$ cat src/rtl/nyq_ups.sv
// Upsampler feeding a Nyquist filter: emits one FIFO symbol per L-cycle period, zero-stuffed.
// Optional NYQ_UPS_HOLD_EN adds a config bit selecting zero-order hold instead of zero-stuffing.
module nyq_ups #(
    parameter int unsigned ADDR_WIDTH = 11,
    parameter int unsigned MEM_WIDTH  = 24,
    parameter int unsigned IN_WIDTH   = 24,
    parameter int unsigned OUT_WIDTH  = 24,
    parameter int unsigned FIFO_DEPTH = 4,
    parameter logic [ADDR_WIDTH-1:0] CFG_ADDR = ADDR_WIDTH'(11'h7FF)
) (
    input  logic                  Clk_CI,
    input  logic                  Rst_RBI,
    input  logic                  WrEn_SI,
    input  logic [ADDR_WIDTH-1:0] Addr_DI,
    input  logic [MEM_WIDTH-1:0]  PAR_In_DI,
    input  logic [IN_WIDTH-1:0]   Sym_In_DI,
    input  logic                  Sym_Valid_SI,
    output logic                  Sym_Ready_SO,
    output logic [OUT_WIDTH-1:0]  UPS_Out_DO,
    output logic                  UPS_Valid_SO,
    output logic                  Underrun_SO
);

    localparam int unsigned PtrW = (FIFO_DEPTH > 1) ? $clog2(FIFO_DEPTH) : 1;
    localparam int unsigned CntW = $clog2(FIFO_DEPTH + 1);
    localparam logic [CntW-1:0] DepthC  = CntW'(FIFO_DEPTH);
    localparam logic [PtrW-1:0] LastPtr = PtrW'(FIFO_DEPTH - 1);

    logic [IN_WIDTH-1:0]  fifo_q [FIFO_DEPTH];
    logic [PtrW-1:0]      wr_ptr_q, wr_ptr_d, rd_ptr_q, rd_ptr_d;
    logic [CntW-1:0]      cnt_q, cnt_d;
    logic [3:0]           l_q, l_d, l_act_q, l_act_d, p_q, p_d, l_cur;
    logic                 run_q, run_d;
    logic [OUT_WIDTH-1:0] out_q, out_d, held;
    logic                 valid_q, valid_d, und_q, und_d;
    logic                 cfg_wr, push, pop, phase0, und_ev, hold_mode;
    logic                 unused_par;

`ifdef NYQ_UPS_HOLD_EN
    logic                 hold_q, hold_d;
    logic [OUT_WIDTH-1:0] held_q, held_d;
    assign hold_mode = hold_q;
    assign held      = held_q;
`else
    assign hold_mode = 1'b0;
    assign held      = '0;
`endif

    assign unused_par   = ^PAR_In_DI[MEM_WIDTH-1:6];
    assign Sym_Ready_SO = (cnt_q < DepthC);
    assign UPS_Out_DO   = out_q;
    assign UPS_Valid_SO = valid_q;
    assign Underrun_SO  = und_q;

    always_comb begin
        cfg_wr  = WrEn_SI && (Addr_DI == CFG_ADDR);
        push    = Sym_Valid_SI && Sym_Ready_SO;
        phase0  = run_q && (p_q == 4'd0);
        pop     = phase0 && (cnt_q != '0);
        // A pending L only governs the period that starts on a phase-0 cycle.
        l_cur   = phase0 ? l_q : l_act_q;
        l_d     = l_q;
        run_d   = run_q;
        l_act_d = phase0 ? l_q : l_act_q;
        p_d     = 4'd0;
        out_d   = '0;
        valid_d = 1'b0;
        und_ev  = 1'b0;
`ifdef NYQ_UPS_HOLD_EN
        hold_d  = hold_q;
        held_d  = held_q;
`endif
        if (cfg_wr) begin
            l_d   = (PAR_In_DI[3:0] == 4'd0) ? 4'd1 : PAR_In_DI[3:0];
            run_d = PAR_In_DI[4];
`ifdef NYQ_UPS_HOLD_EN
            hold_d = PAR_In_DI[6];
`endif
        end
        if (run_q) begin
            p_d = ((p_q + 4'd1) == l_cur) ? 4'd0 : p_q + 4'd1;
            if (phase0) begin
                if (pop) begin
                    out_d   = OUT_WIDTH'($signed(fifo_q[rd_ptr_q]));
                    valid_d = 1'b1;
                end else begin
                    und_ev = 1'b1;
                end
`ifdef NYQ_UPS_HOLD_EN
                held_d = out_d;
`endif
            end else if (hold_mode) begin
                out_d = held;
            end
        end
        und_d    = (und_q && !(cfg_wr && PAR_In_DI[5])) || und_ev;
        wr_ptr_d = push ? ((wr_ptr_q == LastPtr) ? '0 : wr_ptr_q + 1'b1) : wr_ptr_q;
        rd_ptr_d = pop ? ((rd_ptr_q == LastPtr) ? '0 : rd_ptr_q + 1'b1) : rd_ptr_q;
        cnt_d    = cnt_q + CntW'(push) - CntW'(pop);
    end

    always_ff @(posedge Clk_CI) begin
        if (push) begin
            fifo_q[wr_ptr_q] <= Sym_In_DI;
        end
    end

    always_ff @(posedge Clk_CI) begin
        if (!Rst_RBI) begin
            wr_ptr_q <= '0;
            rd_ptr_q <= '0;
            cnt_q    <= '0;
            l_q      <= 4'd4;
            l_act_q  <= 4'd4;
            p_q      <= 4'd0;
            run_q    <= 1'b0;
            out_q    <= '0;
            valid_q  <= 1'b0;
            und_q    <= 1'b0;
`ifdef NYQ_UPS_HOLD_EN
            hold_q   <= 1'b0;
            held_q   <= '0;
`endif
        end else begin
            wr_ptr_q <= wr_ptr_d;
            rd_ptr_q <= rd_ptr_d;
            cnt_q    <= cnt_d;
            l_q      <= l_d;
            l_act_q  <= l_act_d;
            p_q      <= p_d;
            run_q    <= run_d;
            out_q    <= out_d;
            valid_q  <= valid_d;
            und_q    <= und_d;
`ifdef NYQ_UPS_HOLD_EN
            hold_q   <= hold_d;
            held_q   <= held_d;
`endif
        end
    end

endmodule
$ cat config.mk
export PLATFORM = ihp-sg13g2
export DESIGN_NAME = nyq_ups
export DESIGN_NICKNAME = d
export VERILOG_FILES = /design/src/rtl/nyq_ups.sv
export SDC_FILE = /design/constraint.sdc
export NUM_CORES = 1
export LEC_CHECK = 0
export BUFFER_PORTS_ARGS = -buffer_cell sg13g2_buf_2
export CAP_MARGIN = 10
export CORE_MARGIN = 22
export CORE_UTILIZATION = 57
export CTS_CLUSTER_SIZE = 5
export DETAILED_ROUTE_END_ITERATION = 8
export PLACE_DENSITY = 0.82
export SETUP_SLACK_MARGIN = 0.15
export SYNTH_ARGS = -nofsm -noshare
export SYNTH_HDL_FRONTEND = slang
export SYNTH_SLANG_ARGS = --single-unit
$ cat constraint.sdc
create_clock -name Clk_CI -period 1.8 [get_ports Clk_CI]
set_clock_uncertainty 0.2 [all_clocks]
set_input_delay 0 -clock Clk_CI [delete_from_list [all_inputs] [get_ports Clk_CI]]
set_output_delay 0 -clock Clk_CI [all_outputs]
set_load 0.05 [all_outputs]
Word level (Yosys, flattened, before mapping)
Memories as Yosys holds them, arrays and structs flattened. A register that Yosys moved wholly into a read port is not among the register bits.
Index checks and enable logic that the tools add are counted.
Storage, ports and cells
  register bits: 22
  memory bits (writable): 96
  input port bits: 63
  output and inout bits: 27
  word-level logic and storage cells: 47
  memories: 1
Memory list
  fifo_q: words 4, bits a word 24, rd ports 1, clocked after Yosys merged registers in 1, wr ports 1, line 29  | logic [IN_WIDTH-1:0] fifo_q [FIFO_DEPTH];
Operators by class
  add/sub/neg operators: 5
  $lt $le $gt $ge: 1
  equal/unequal tests: 4
  multiplexer cells: 10
  bitwise logic cells: 2
  reduce and logical (&&, ||, !) cells: 15
Operators by type and width (count)
  $eq A11 B11 Y1 const B: 1
  $logic_not A4 Y1: 2
  $mux W4: 2
  $logic_and A1 B1 Y1: 6
  $mux W1: 6
  $add A2 B1 Y2 const B: 2
  $add A4 B1 Y4 const B: 1
  $eq A2 B2 Y1 const B: 2
  $eq A4 B4 Y1: 1
  $mux W2: 2
  $reduce_and A4 Y1: 1
  $add A3 B1 Y3: 1
  $lt A3 B3 Y1 const B: 1
  $reduce_and A3 Y1: 1
  $reduce_bool A3 Y1: 1
  $reduce_or A3 Y1: 1
  $sub A3 B1 Y3: 1
  $logic_not A1 Y1: 2
  $not A1 Y1: 2
  $logic_or A1 B1 Y1: 1

Logic depth before layout (Yosys ltp)
Gate-level depths: netlist of run 1.
  depth after elaboration: 7
  mapped depth: 7
  gate-level depth less buffers: 5

Least setup slack after synthesis of run 1
No wires, ideal clock.
  path type: register to register
  start point: register rd_ptr_q[0]
  end point: register out_q[10] (netlist: UPS_Out_DO[10]), read port of fifo_q
  setup time: 122 ps
  arrival: 1164 ps
  data required time: 1478 ps
  path slack: 314 ps
  stages on the path, launching flop included: 5
  buffers on the path: 2
  period minus slack after synthesis: 1486 ps
  path through: dfrbpq_1 buf_1 buf_1 mux4_1 nor2b_1
RTL lines
  start, declared: line 30  | logic [PtrW-1:0] wr_ptr_q, wr_ptr_d, rd_ptr_q, rd_ptr_d;
  start signal, assigned: line 126  | rd_ptr_q <= rd_ptr_d;
  end, declared: line 34  | logic [OUT_WIDTH-1:0] out_q, out_d, held;

Final worst setup path of run 1
  start point: input port PAR_In_DI[3]
  end point: register l_q[3]
Between the ends
  cells in the longest elaborated chain, start to end: 2
RTL lines
  start, declared: line 15  | input logic [MEM_WIDTH-1:0] PAR_In_DI,
  $logic_not A4 Y1: line 74  | l_d = (PAR_In_DI[3:0] == 4'd0) ? 4'd1 : PAR_In_DI[3:0];
  $mux W4 *: line 74
  end signal, assigned: line 128  | l_q <= l_d;
  end, declared: line 32  | logic [3:0] l_q, l_d, l_act_q, l_act_d, p_q, p_d, l_cur;
Mark *: on every way between the ends. The rest lies on a longest branch, timed or not.
A chain may end at the register's enable or synchronous reset.

==> results of run 1 <==
[how the worst max path moves through the flow]
stage	start	to	slack, ns	depth (start not counted)
floorplan	rd_ptr_q[0]	UPS_Out_DO[10]	0.31	4
global placement	p_q[0]	UPS_Out_DO[9]	0.21	5
detailed placement	p_q[0]	UPS_Out_DO[9]	0.16	5
CTS	cnt_q[2]	fifo_q[2][4]	0.18	6
global route	cnt_q[2]	fifo_q[2][4]	0.13	6
finish	PAR_In_DI[3]	l_q[3]	0.17	7
[through the flow]
step / std cells / hold WS, ns / worst slack (ns) / util, %
after floorplan: 561 / -0.09560 / 0.3135 / -
after global placement: 640 / -0.02258 / 0.2107 / 67.88
after detailed placement: 640 / -0.02155 / 0.1626 / 67.88
after CTS: 758 / 0.002212 / 0.1844 / 80.99
after global routing: 774 / -0.001558 / 0.1331 / 82.05
final: 774 / 0.02684 / 0.1682 / 82.05
[worst max-delay path: stages]
cell and delay, ns:
dlygate4sd3_1 0.36, buf_2 0.08, dlygate4sd3_1 0.36, nand2_1 0.04, dlygate4sd3_1 0.40, a21oi_1 0.07
dlygate4sd3_1 0.38
[routing by layer]
metal	global-route usage (%)	part of all wire [%]	wire (microns)	up-vias
Metal5	0	0	0	-
Metal4	0.04016	1.3	245	0
Metal3	11.18	39	7503	53
Metal2	21.50	60	11690	1871
Metal1	-	-	-	2200
[area by class of cell]
cell class | instances | area, sq um | area share (%)
clock buffer | 49 | 1504 | 9.678
clock inverter | 14 | 76.20 | 0.4903
timing repair buffer | 177 | 2067 | 13.30
inverter | 9 | 48.99 | 0.3152
tie | 142 | 1031 | 6.631
sequential | 142 | 6956 | 44.76
multi-input combinational | 241 | 3859 | 24.83
[cells in the mapped netlist]
cell      number  share of area (%)
tiehi          1              0.065
or4_2          1               0.15
buf_1         19                1.2
and2_1         1              0.082
nor2_2         2               0.20
xnor2_1        5               0.65
dfrbpq_1     142                 63
nor2b_1       25                2.0
mux4_1        24                8.2
nand4_1        3               0.29
a21oi_1       16                1.3
nor3_2         1               0.15
nor2_1        11               0.72
a21o_1         2               0.23
nor4_2         1               0.20
nand2b_1       5               0.41
nand3b_1       3               0.34
o21ai_1        7               0.57
mux2_1        97                 16
buf_16         1               0.41
a221oi_1       1               0.13
buf_2          7               0.57
a22oi_1        3               0.29
nand2_1       11               0.72
nand3_1        8               0.65
nor3_1         7               0.57
inv_1          9               0.44
and3_1         2               0.23
or3_1          1               0.11
xor2_1         4               0.52
[power breakdown]
part / switching, mW / internal, mW
clock network: 1.11 / 2.65
registers: 0.276 / 5.32
logic: 0.254 / 0.653
total: 1.64 / 8.63
[registers in the layout, indices dropped and copies added, names as in the netlist]
name	count
fifo_q	96
UPS_Out_DO	24
l_act_q	4
l_q	4
p_q	4
cnt_q	3
rd_ptr_q	2
wr_ptr_q	2
UPS_Valid_SO	1
Underrun_SO	1
run_q	1
[cells by family (layout without fill, tap and decap cells)]
logic type,Yosys count,in the layout
AO/OA/AOI/OAI,29,29
XOR/XNOR,9,9
buffers and inverters,36,249
flip-flops,142,142
multiplexers,121,121
other,1,142
AND/OR/NAND/NOR,82,82
[timing repair]
| item | 4_1_cts | 5_1_grt |
|---|---|---|
| hold endpoints to repair | 139 | 9 |
| hold buffers | 55 | 6 |
| endpoints found under the setup margin | 3 | 27 |
| resized for setup | 1 | 2 |
| pin swaps | 0 | 5 |
| setup buffers | 0 | 11 |
==> out/metrics.cfg, run 1 <==
[sta]
rsz0062_at_grt=yes
worstMarginPinSlew_ns=0.3428
fmax_ghz=0.6128
period_share_pct=90.65
finalMaxSlewViolations=0
slew_headroom_pct=86.33
tns_ns=0
post-route-min-period_ns=1.632
finalHoldViolCount=0
drv_fanout=1
final-setup-viol-count=0

[power]
power-per-cell-area_nw_per_um2=660.7
peakVddDrop_mv=7.475
power.total_mw=10.27
power.leakage_nw=364.7

[drt]
routedWlPerCell_microns=25.11
drtIter0Drc=172
vias_per_cell=5.328
drc=0
postRouteAntennaNets=0
routed_wl_microns=19440
drt_pass1_iterations=4
num_vias=4124

[final_layout]
most-common-layout-cells=dfrbpq_1, tiehi, mux2_1, buf_2, dlygate4sd3_1
final_nets=825
num-fill-cells=589
drive_above_1_share_pct=18.22
finish.instance_area_sq_um=15540
antennaDiodeCount=0
syn2layout_area_growth_pct=39.92

[floorplanning]
io_pins=90
tap_cells=0
start_util_pct=58.64
core_sq_um=18940
die_y_microns=183.6
die_area_sq_um=33710
dieWidth_microns=183.6
num_rows=36

[flow_run]
maxCapViolations=0

[cts]
htree_levels=5
root_buffer=buf_8
clk_pin_slew_ns=0.02
cts_buffer_depth=3
cts.sinks=142
insertion_delay_ns=0.37
cts_buffers=49
cts_tree=built

[yosys]
syn_area_sq_um=11110
synth_cells=420
synth.distinct_cells=30
synth_comb_area_leader=multiplexers
synth-compound-area-share_pct=2.531
ys_seq_area_share_pct=62.63
yosysWarnings=1
synthSimpleGateAreaFrac_pct=6.861
syn_avg_cell_area_sq_um=26.45
synth.area.mux_share_pct=24.08
synth_seq_cells=142
synth_xor_area_share_pct=1.176

[placement]
hpwl_microns=13060
portBuffers=71
place_area_sq_um=12860
finalWeightedCongestion=0.5462

[status]
violations=max-fanout violations
run_status=complete, but fails checks

[worst_setup_path]
worst-setup-path-type=in -> reg
timing.rr.start=cnt_q[2]
end_kind=flop
reg2regPathDepth=6
worst-endpoint-arrival_ns=1.68
path_max_fanout=2
start_kind=input port
cp.required_ns=1.85
r2r_slack_ns=0.24
regToRegEndpoint=fifo_q[2][4]

[grt]
grt_first_pass_wirelength_microns=30180
grt_start_max_net_pins=17
grt.total_usage_pct=7.872
first_global_vias=4382
antenna_found_initial=0
grt_overflow_total=0

[min_path]
hp-start=Sym_In_DI[4]
hold_path.class=in -> reg
min_to=fifo_q[0][4]
hold_path_depth=3

Note: power is estimated with default switching activity, not from simulation.
==> inputs of run 2 (changes only) <==
CORE_UTILIZATION = 58   (was 57)
CTS_BUF_LIST = sg13g2_buf_4 sg13g2_buf_8   (was not set)
PLACE_DENSITY = 0.83   (was 0.82)
==> out/metrics.cfg, run 2 (synthesized netlist as in run 1, its figures left out) <==
[sta]
post-route-min-period_ns=1.672  ; +0.04019 ns
worstMarginPinSlew_ns=0.2943  ; -0.04859 ns
slew_headroom_pct=88.26  ; +1.9 points
tns_ns=0  ; unchanged
finalHoldViolCount=0  ; unchanged
drv_fanout=1  ; unchanged
final-setup-viol-count=0  ; unchanged
finalMaxSlewViolations=0  ; unchanged
whs_ns=0.07081  ; +0.04397 ns
fmax_ghz=0.5981  ; -2.4%
rsz0062_at_grt=yes
period_share_pct=92.89  ; +2.2 points

[worst_setup_path]
cpMostUsedCell=dlygate4sd3_1
cp.required_ns=1.91  ; +0.06 ns
end_kind=flop
r2r_slack_ns=0.27  ; +0.03 ns
max_stage_delay_ns=0.43  ; +0.03 ns
path_max_fanout=2  ; unchanged
endpoint=l_q[1]
worst-endpoint-arrival_ns=1.78  ; +0.10 ns
regToRegEndpoint=UPS_Out_DO[22]
cp_slowest_cell=dlygate4sd3_1
worst-setup-path-type=in -> reg
reg2regPathDepth=6  ; unchanged
cp-startpoint=PAR_In_DI[1]
timing.rr.start=p_q[0]
path_cells=dlygate4sd3_1 > buf_2 > dlygate4sd3_1 > nand2_1 > dlygate4sd3_1 > a21oi_1 > dlygate4sd3_1
start_kind=input port

[floorplanning]
core_sq_um=18810  ; -0.69%
dieWidth_microns=182.4  ; -0.66%
io_pins=90  ; unchanged
start_util_pct=59.05  ; +0.41 points
die_y_microns=182.4  ; -0.66%
die_area_sq_um=33270  ; -1.3%
num_rows=36  ; unchanged
tap_cells=0  ; unchanged

[cts]
insertion_delay_ns=0.43  ; +0.06 ns
cts.sinks=142  ; unchanged
htree_levels=5  ; unchanged
cts_buffer_depth=3  ; unchanged
cts_tree=built
clk_pin_slew_ns=0.04  ; +0.02 ns
root_buffer=buf_4
cts_buffers=49  ; unchanged

[drt]
routedWlPerCell_microns=26.03  ; +3.6%
postRouteAntennaNets=0  ; unchanged
wl_metal3_microns=8038  ; +7.1%
drt-metal2-wl_microns=11750  ; +0.56%
vias_per_cell=5.409  ; +1.5%
drc=0  ; unchanged
drt_pass1_iterations=4  ; unchanged
drtIter0Drc=187  ; +8.7%
routed_wl_microns=20300  ; +4.5%
dr_wl_metal4_microns=508  ; +110%
num_vias=4219  ; +2.3%
top_layer_used=Metal4

[grt]
antenna_found_initial=0  ; unchanged
grt_first_pass_wirelength_microns=31940  ; +5.8%
grt.total_usage_pct=8.478  ; +0.61 points
first_global_vias=4569  ; +4.3%
grt_start_max_net_pins=17  ; unchanged
grt_overflow_total=0  ; unchanged

[power]
peakVddDrop_mv=6.928  ; -7.3%
power-per-cell-area_nw_per_um2=580.7  ; -12%
comb_power_share_pct=10.6  ; +1.8 points
power.leakage_nw=365.5  ; +0.24%
clkPwrFrac_pct=25.4  ; -11 points
p_int_mw=7.313  ; -15%
p_sw_mw=1.430  ; -13%
pwr-share-seq_pct=64.0  ; +9.5 points
p_sw_share_pct=16.36  ; +0.37 points

[status]
violations=max-fanout violations
run_status=complete, but fails checks

[final_layout]
final_nets=831  ; +0.73%
antennaDiodeCount=0  ; unchanged
most-common-layout-cells=dfrbpq_1, tiehi, mux2_1, buf_2, dlygate4sd3_1
syn2layout_area_growth_pct=35.54
largest_reg_flops=96  ; unchanged
finalCoreUtilization_pct=80.03  ; -2.0 points
largest-register=fifo_q
drive_above_1_share_pct=18.21  ; about the same

[placement]
portBuffers=71  ; unchanged
finalWeightedCongestion=0.5691  ; +4.2%
hpwl_microns=13060  ; about the same

[flow_run]
maxCapViolations=0  ; unchanged

[min_path]
hold_path.class=in -> reg

-- run 2: cell types whose count changed in the layout (fill, tap and decap cells not counted), sizes merged --
cell and change:
dlygate4sd3 +15, buf -9
-- run 2: power groups by stage --
stage | logic (mW) | registers [mW] | clock network [mW]
after floorplan | 0.675 | 5.51 | 0
after global placement | 0.786 | 5.59 | 0
after detailed placement | 0.815 | 5.64 | 0
after CTS | 0.913 | 5.59 | 2.25
after global routing | 0.999 | 5.64 | 2.40
final | 0.927 | 5.60 | 2.22
-- run 2: layout make-up --
cell class | instances | area [sq um]
Inverter | 9 | 48.99
Sequential cell | 142 | 6956
Fill cell | 638 | 3756
Clock inverter | 14 | 76.20
Timing Repair Buffer | 183 | 2228
Tie cell | 142 | 1031
Clock buffer | 49 | 856.4
Multi-Input combinational cell | 241 | 3859
-- run 2: timing repair --
item | in CTS | in global routing
setup endpoints to repair | 0 | 72
hold buffers | 75 | 1
setup buffers | 0 | 6
gates resized for setup | 0 | 4
endpoints found under the hold margin | 142 | 1
-- run 2: how the worst min path moves through the flow --
| stage | cells past startpoint | endpoint | slack [ns] | from |
|---|---|---|---|---|
| floorplan | 2 | l_q[3] | -0.1 | PAR_In_DI[3] |
| global placement | 3 | run_q | -0.03 | PAR_In_DI[4] |
| detailed placement | 3 | run_q | -0.02 | PAR_In_DI[4] |
| CTS | 4 | l_act_q[3] | 0.04 | Rst_RBI |
| global route | 4 | l_act_q[3] | 0.07 | Rst_RBI |
| finish | 4 | l_act_q[3] | 0.07 | Rst_RBI |
-- run 2: worst max-delay path: cells and delay by family --
family                 cells  cell delay, ns
AND/OR/NAND/NOR            1            0.07
buffers and inverters      5            1.62
AO/OA/AOI/OAI              1            0.08
-- run 2: layer usage --
metal / vias up / GRT usage (%)
Metal1: 2221 / -
Metal2: 1907 / 23.51
Metal3: 91 / 11.82
Metal4: 0 / 0
Metal5: - / 0
-- run 2: per-stage QoR --
stage / instances / worst slack (ns) / cell area [sq um] / power [mW]
global placement: 636 / 0.2573 / 12840 / 6.372
global route: 780 / 0.1049 / 15060 / 9.039
CTS: 774 / 0.1754 / 15000 / 8.751
detailed placement: 636 / 0.2042 / 12840 / 6.451
floorplan: 561 / 0.3135 / 12130 / 6.189
finish: 780 / 0.1280 / 15060 / 8.743
==> inputs of run 3 (changes only) <==
CORE_UTILIZATION = 52   (was 58)
PLACE_DENSITY = 0.79   (was 0.83)
clock period = 1.5 ns   (was 1.8 ns; I/O delays follow)
==> out/metrics.cfg, run 3 (synthesized netlist as in run 1, its figures left out) <==
[status]
run_status=complete, but fails checks
violations=max-fanout violations

[final_layout]
largest-register=fifo_q
antennaDiodeCount=0  ; unchanged
most-common-layout-cells=tiehi, dfrbpq_1, mux2_1, buf_2, buf_8
drive_above_1_share_pct=21.71  ; +3.5 points
finalCoreUtilization_pct=72.11  ; -7.9 points
syn2layout_area_growth_pct=36.07
largest_reg_flops=96  ; unchanged
final_nets=811  ; -2.4%
layout_commonest_cell=tiehi

[sta]
tns_ns=0  ; unchanged
fmax_ghz=0.7002
period_share_pct=95.22
finalHoldViolCount=0  ; unchanged
final-setup-viol-count=0  ; unchanged
finalMaxSlewViolations=0  ; unchanged
rsz0062_at_grt=yes
post-route-min-period_ns=1.428
whs_ns=0.04131  ; -0.02950 ns
slew_headroom_pct=85.28  ; -3.0 points
drv_fanout=1  ; unchanged
worstMarginPinSlew_ns=0.3691  ; +0.07489 ns
worst_slack_ns=0.07174  ; -0.05629 ns

[floorplanning]
dieWidth_microns=190.2  ; +4.3%
io_pins=90  ; unchanged
core_sq_um=20960  ; +11%
start_util_pct=53.00  ; -6.1 points
die_area_sq_um=36160  ; +8.7%
num_rows=38  ; +5.6%
tap_cells=0  ; unchanged
die_y_microns=190.2  ; +4.3%

[min_path]
hold_path.class=in -> reg

[cts]
cts_tree=built
root_buffer=buf_8
cts_buffer_depth=3  ; unchanged
cts_buffers=49  ; unchanged
htree_levels=5  ; unchanged
clk_pin_slew_ns=0.03  ; about the same
insertion_delay_ns=0.30  ; -0.13 ns
cts.sinks=142  ; unchanged

[drt]
routed_wl_microns=19680  ; -3.1%
drt_pass1_iterations=4  ; unchanged
drc=0  ; unchanged
vias_per_cell=5.363  ; -0.85%
postRouteAntennaNets=0  ; unchanged
routedWlPerCell_microns=25.89  ; -0.51%
num_vias=4076  ; -3.4%
drtIter0Drc=213  ; +14%

[power]
power.total_mw=11.43  ; +31%
power.leakage_nw=496.8  ; +36%
peakVddDrop_mv=4.355  ; -37%
power-per-cell-area_nw_per_um2=756.5  ; +30%

[worst_setup_path]
worst-setup-path-type=reg -> reg
end_kind=flop
cp.required_ns=1.47  ; -0.44 ns
worst-endpoint-arrival_ns=1.40  ; -0.38 ns
path_max_fanout=4  ; +2
start_kind=flop

[placement]
portBuffers=71  ; unchanged
hpwl_microns=13550  ; +3.7%
finalWeightedCongestion=0.5508  ; -3.2%
dp_slack_ns=0.03555  ; -0.1686 ns

[grt]
grt_util_metal3_pct=11.09  ; -0.72 points
busiest_layer=Metal2
grt_overflow_total=0  ; unchanged
grt_use_metal2_pct=19.98  ; -3.5 points
grt.total_usage_pct=7.536  ; -0.94 points
grt_first_pass_wirelength_microns=31140  ; -2.5%
first_global_vias=4468  ; -2.2%
antenna_found_initial=0  ; unchanged
groute.layer.metal4.usage_pct=0.1121  ; +0.11 points
grt_start_max_net_pins=17  ; unchanged

[flow_run]
maxCapViolations=0  ; unchanged

## run 3: cell types whose count changed in the layout (fill, tap and decap cells not counted)
cell,change
a21oi_1,-1
a21oi_2,+1
buf_1,-4
buf_2,+2
buf_4,-26
buf_8,+41
dfrbpq_1,-3
dfrbpq_2,+3
dlygate4sd3_1,-33
nand2_1,-2
nand2_2,+2
## run 3: path summary, 6_finish.rpt
path              slack [ns]     startpoint  depth (start not counted)            end
hold reg to reg         0.12  fifo_q[2][20]                          1  fifo_q[2][20]
hold / removal          0.04     Addr_DI[0]                          6         l_q[0]
setup reg to reg        0.07         p_q[1]                          8       cnt_q[1]
setup / recovery        0.07         p_q[1]                          8       cnt_q[1]
## run 3: through the flow
step | cells | area [sq um]
after floorplan | 561 | 12190
after global placement | 644 | 13030
after detailed placement | 644 | 13030
after CTS | 755 | 15030
after global routing | 760 | 15110
final | 760 | 15110
## run 3: layer usage
layer	vias to the layer above	wire length, microns
Metal1	2175	-
Metal2	1838	11410
Metal3	61	7906
Metal4	2	360
Metal5	-	6
## run 3: area by class of cell
type | instances | area (sq um)
Timing Repair Buffer | 163 | 1969
Tie cell | 142 | 1031
Clock buffer | 49 | 1156
Clock inverter | 14 | 76.20
Multi-Input combinational cell | 241 | 3872
Sequential cell | 142 | 6962
Fill cell | 826 | 5846
Inverter | 9 | 48.99
## run 3: report_power, final
part	total [mW]	internal (mW)	switching [mW]
registers	6.72	6.38	0.336
logic	1.07	0.756	0.313
clock network	3.64	2.41	1.23
total	11.4	9.55	1.88
## run 3: repair_timing
action / 4_1_cts / 5_1_grt
resized for setup: 5 / 10
endpoints found under the setup margin: 35 / 44
pin swaps: 7 / 7
setup buffers: 6 / 5
hold buffers: 42 / 1
hold endpoints to repair: 128 / 1
## run 3: critical path, stage by stage, from the launching register on
cell and delay [ns]:
dfrbpq_2 0.19, nor4_2 0.23, buf_2 0.14, buf_1 0.10
buf_8 0.08, a21oi_1 0.06, mux2_1 0.13, a22oi_1 0.09
a21oi_1 0.07
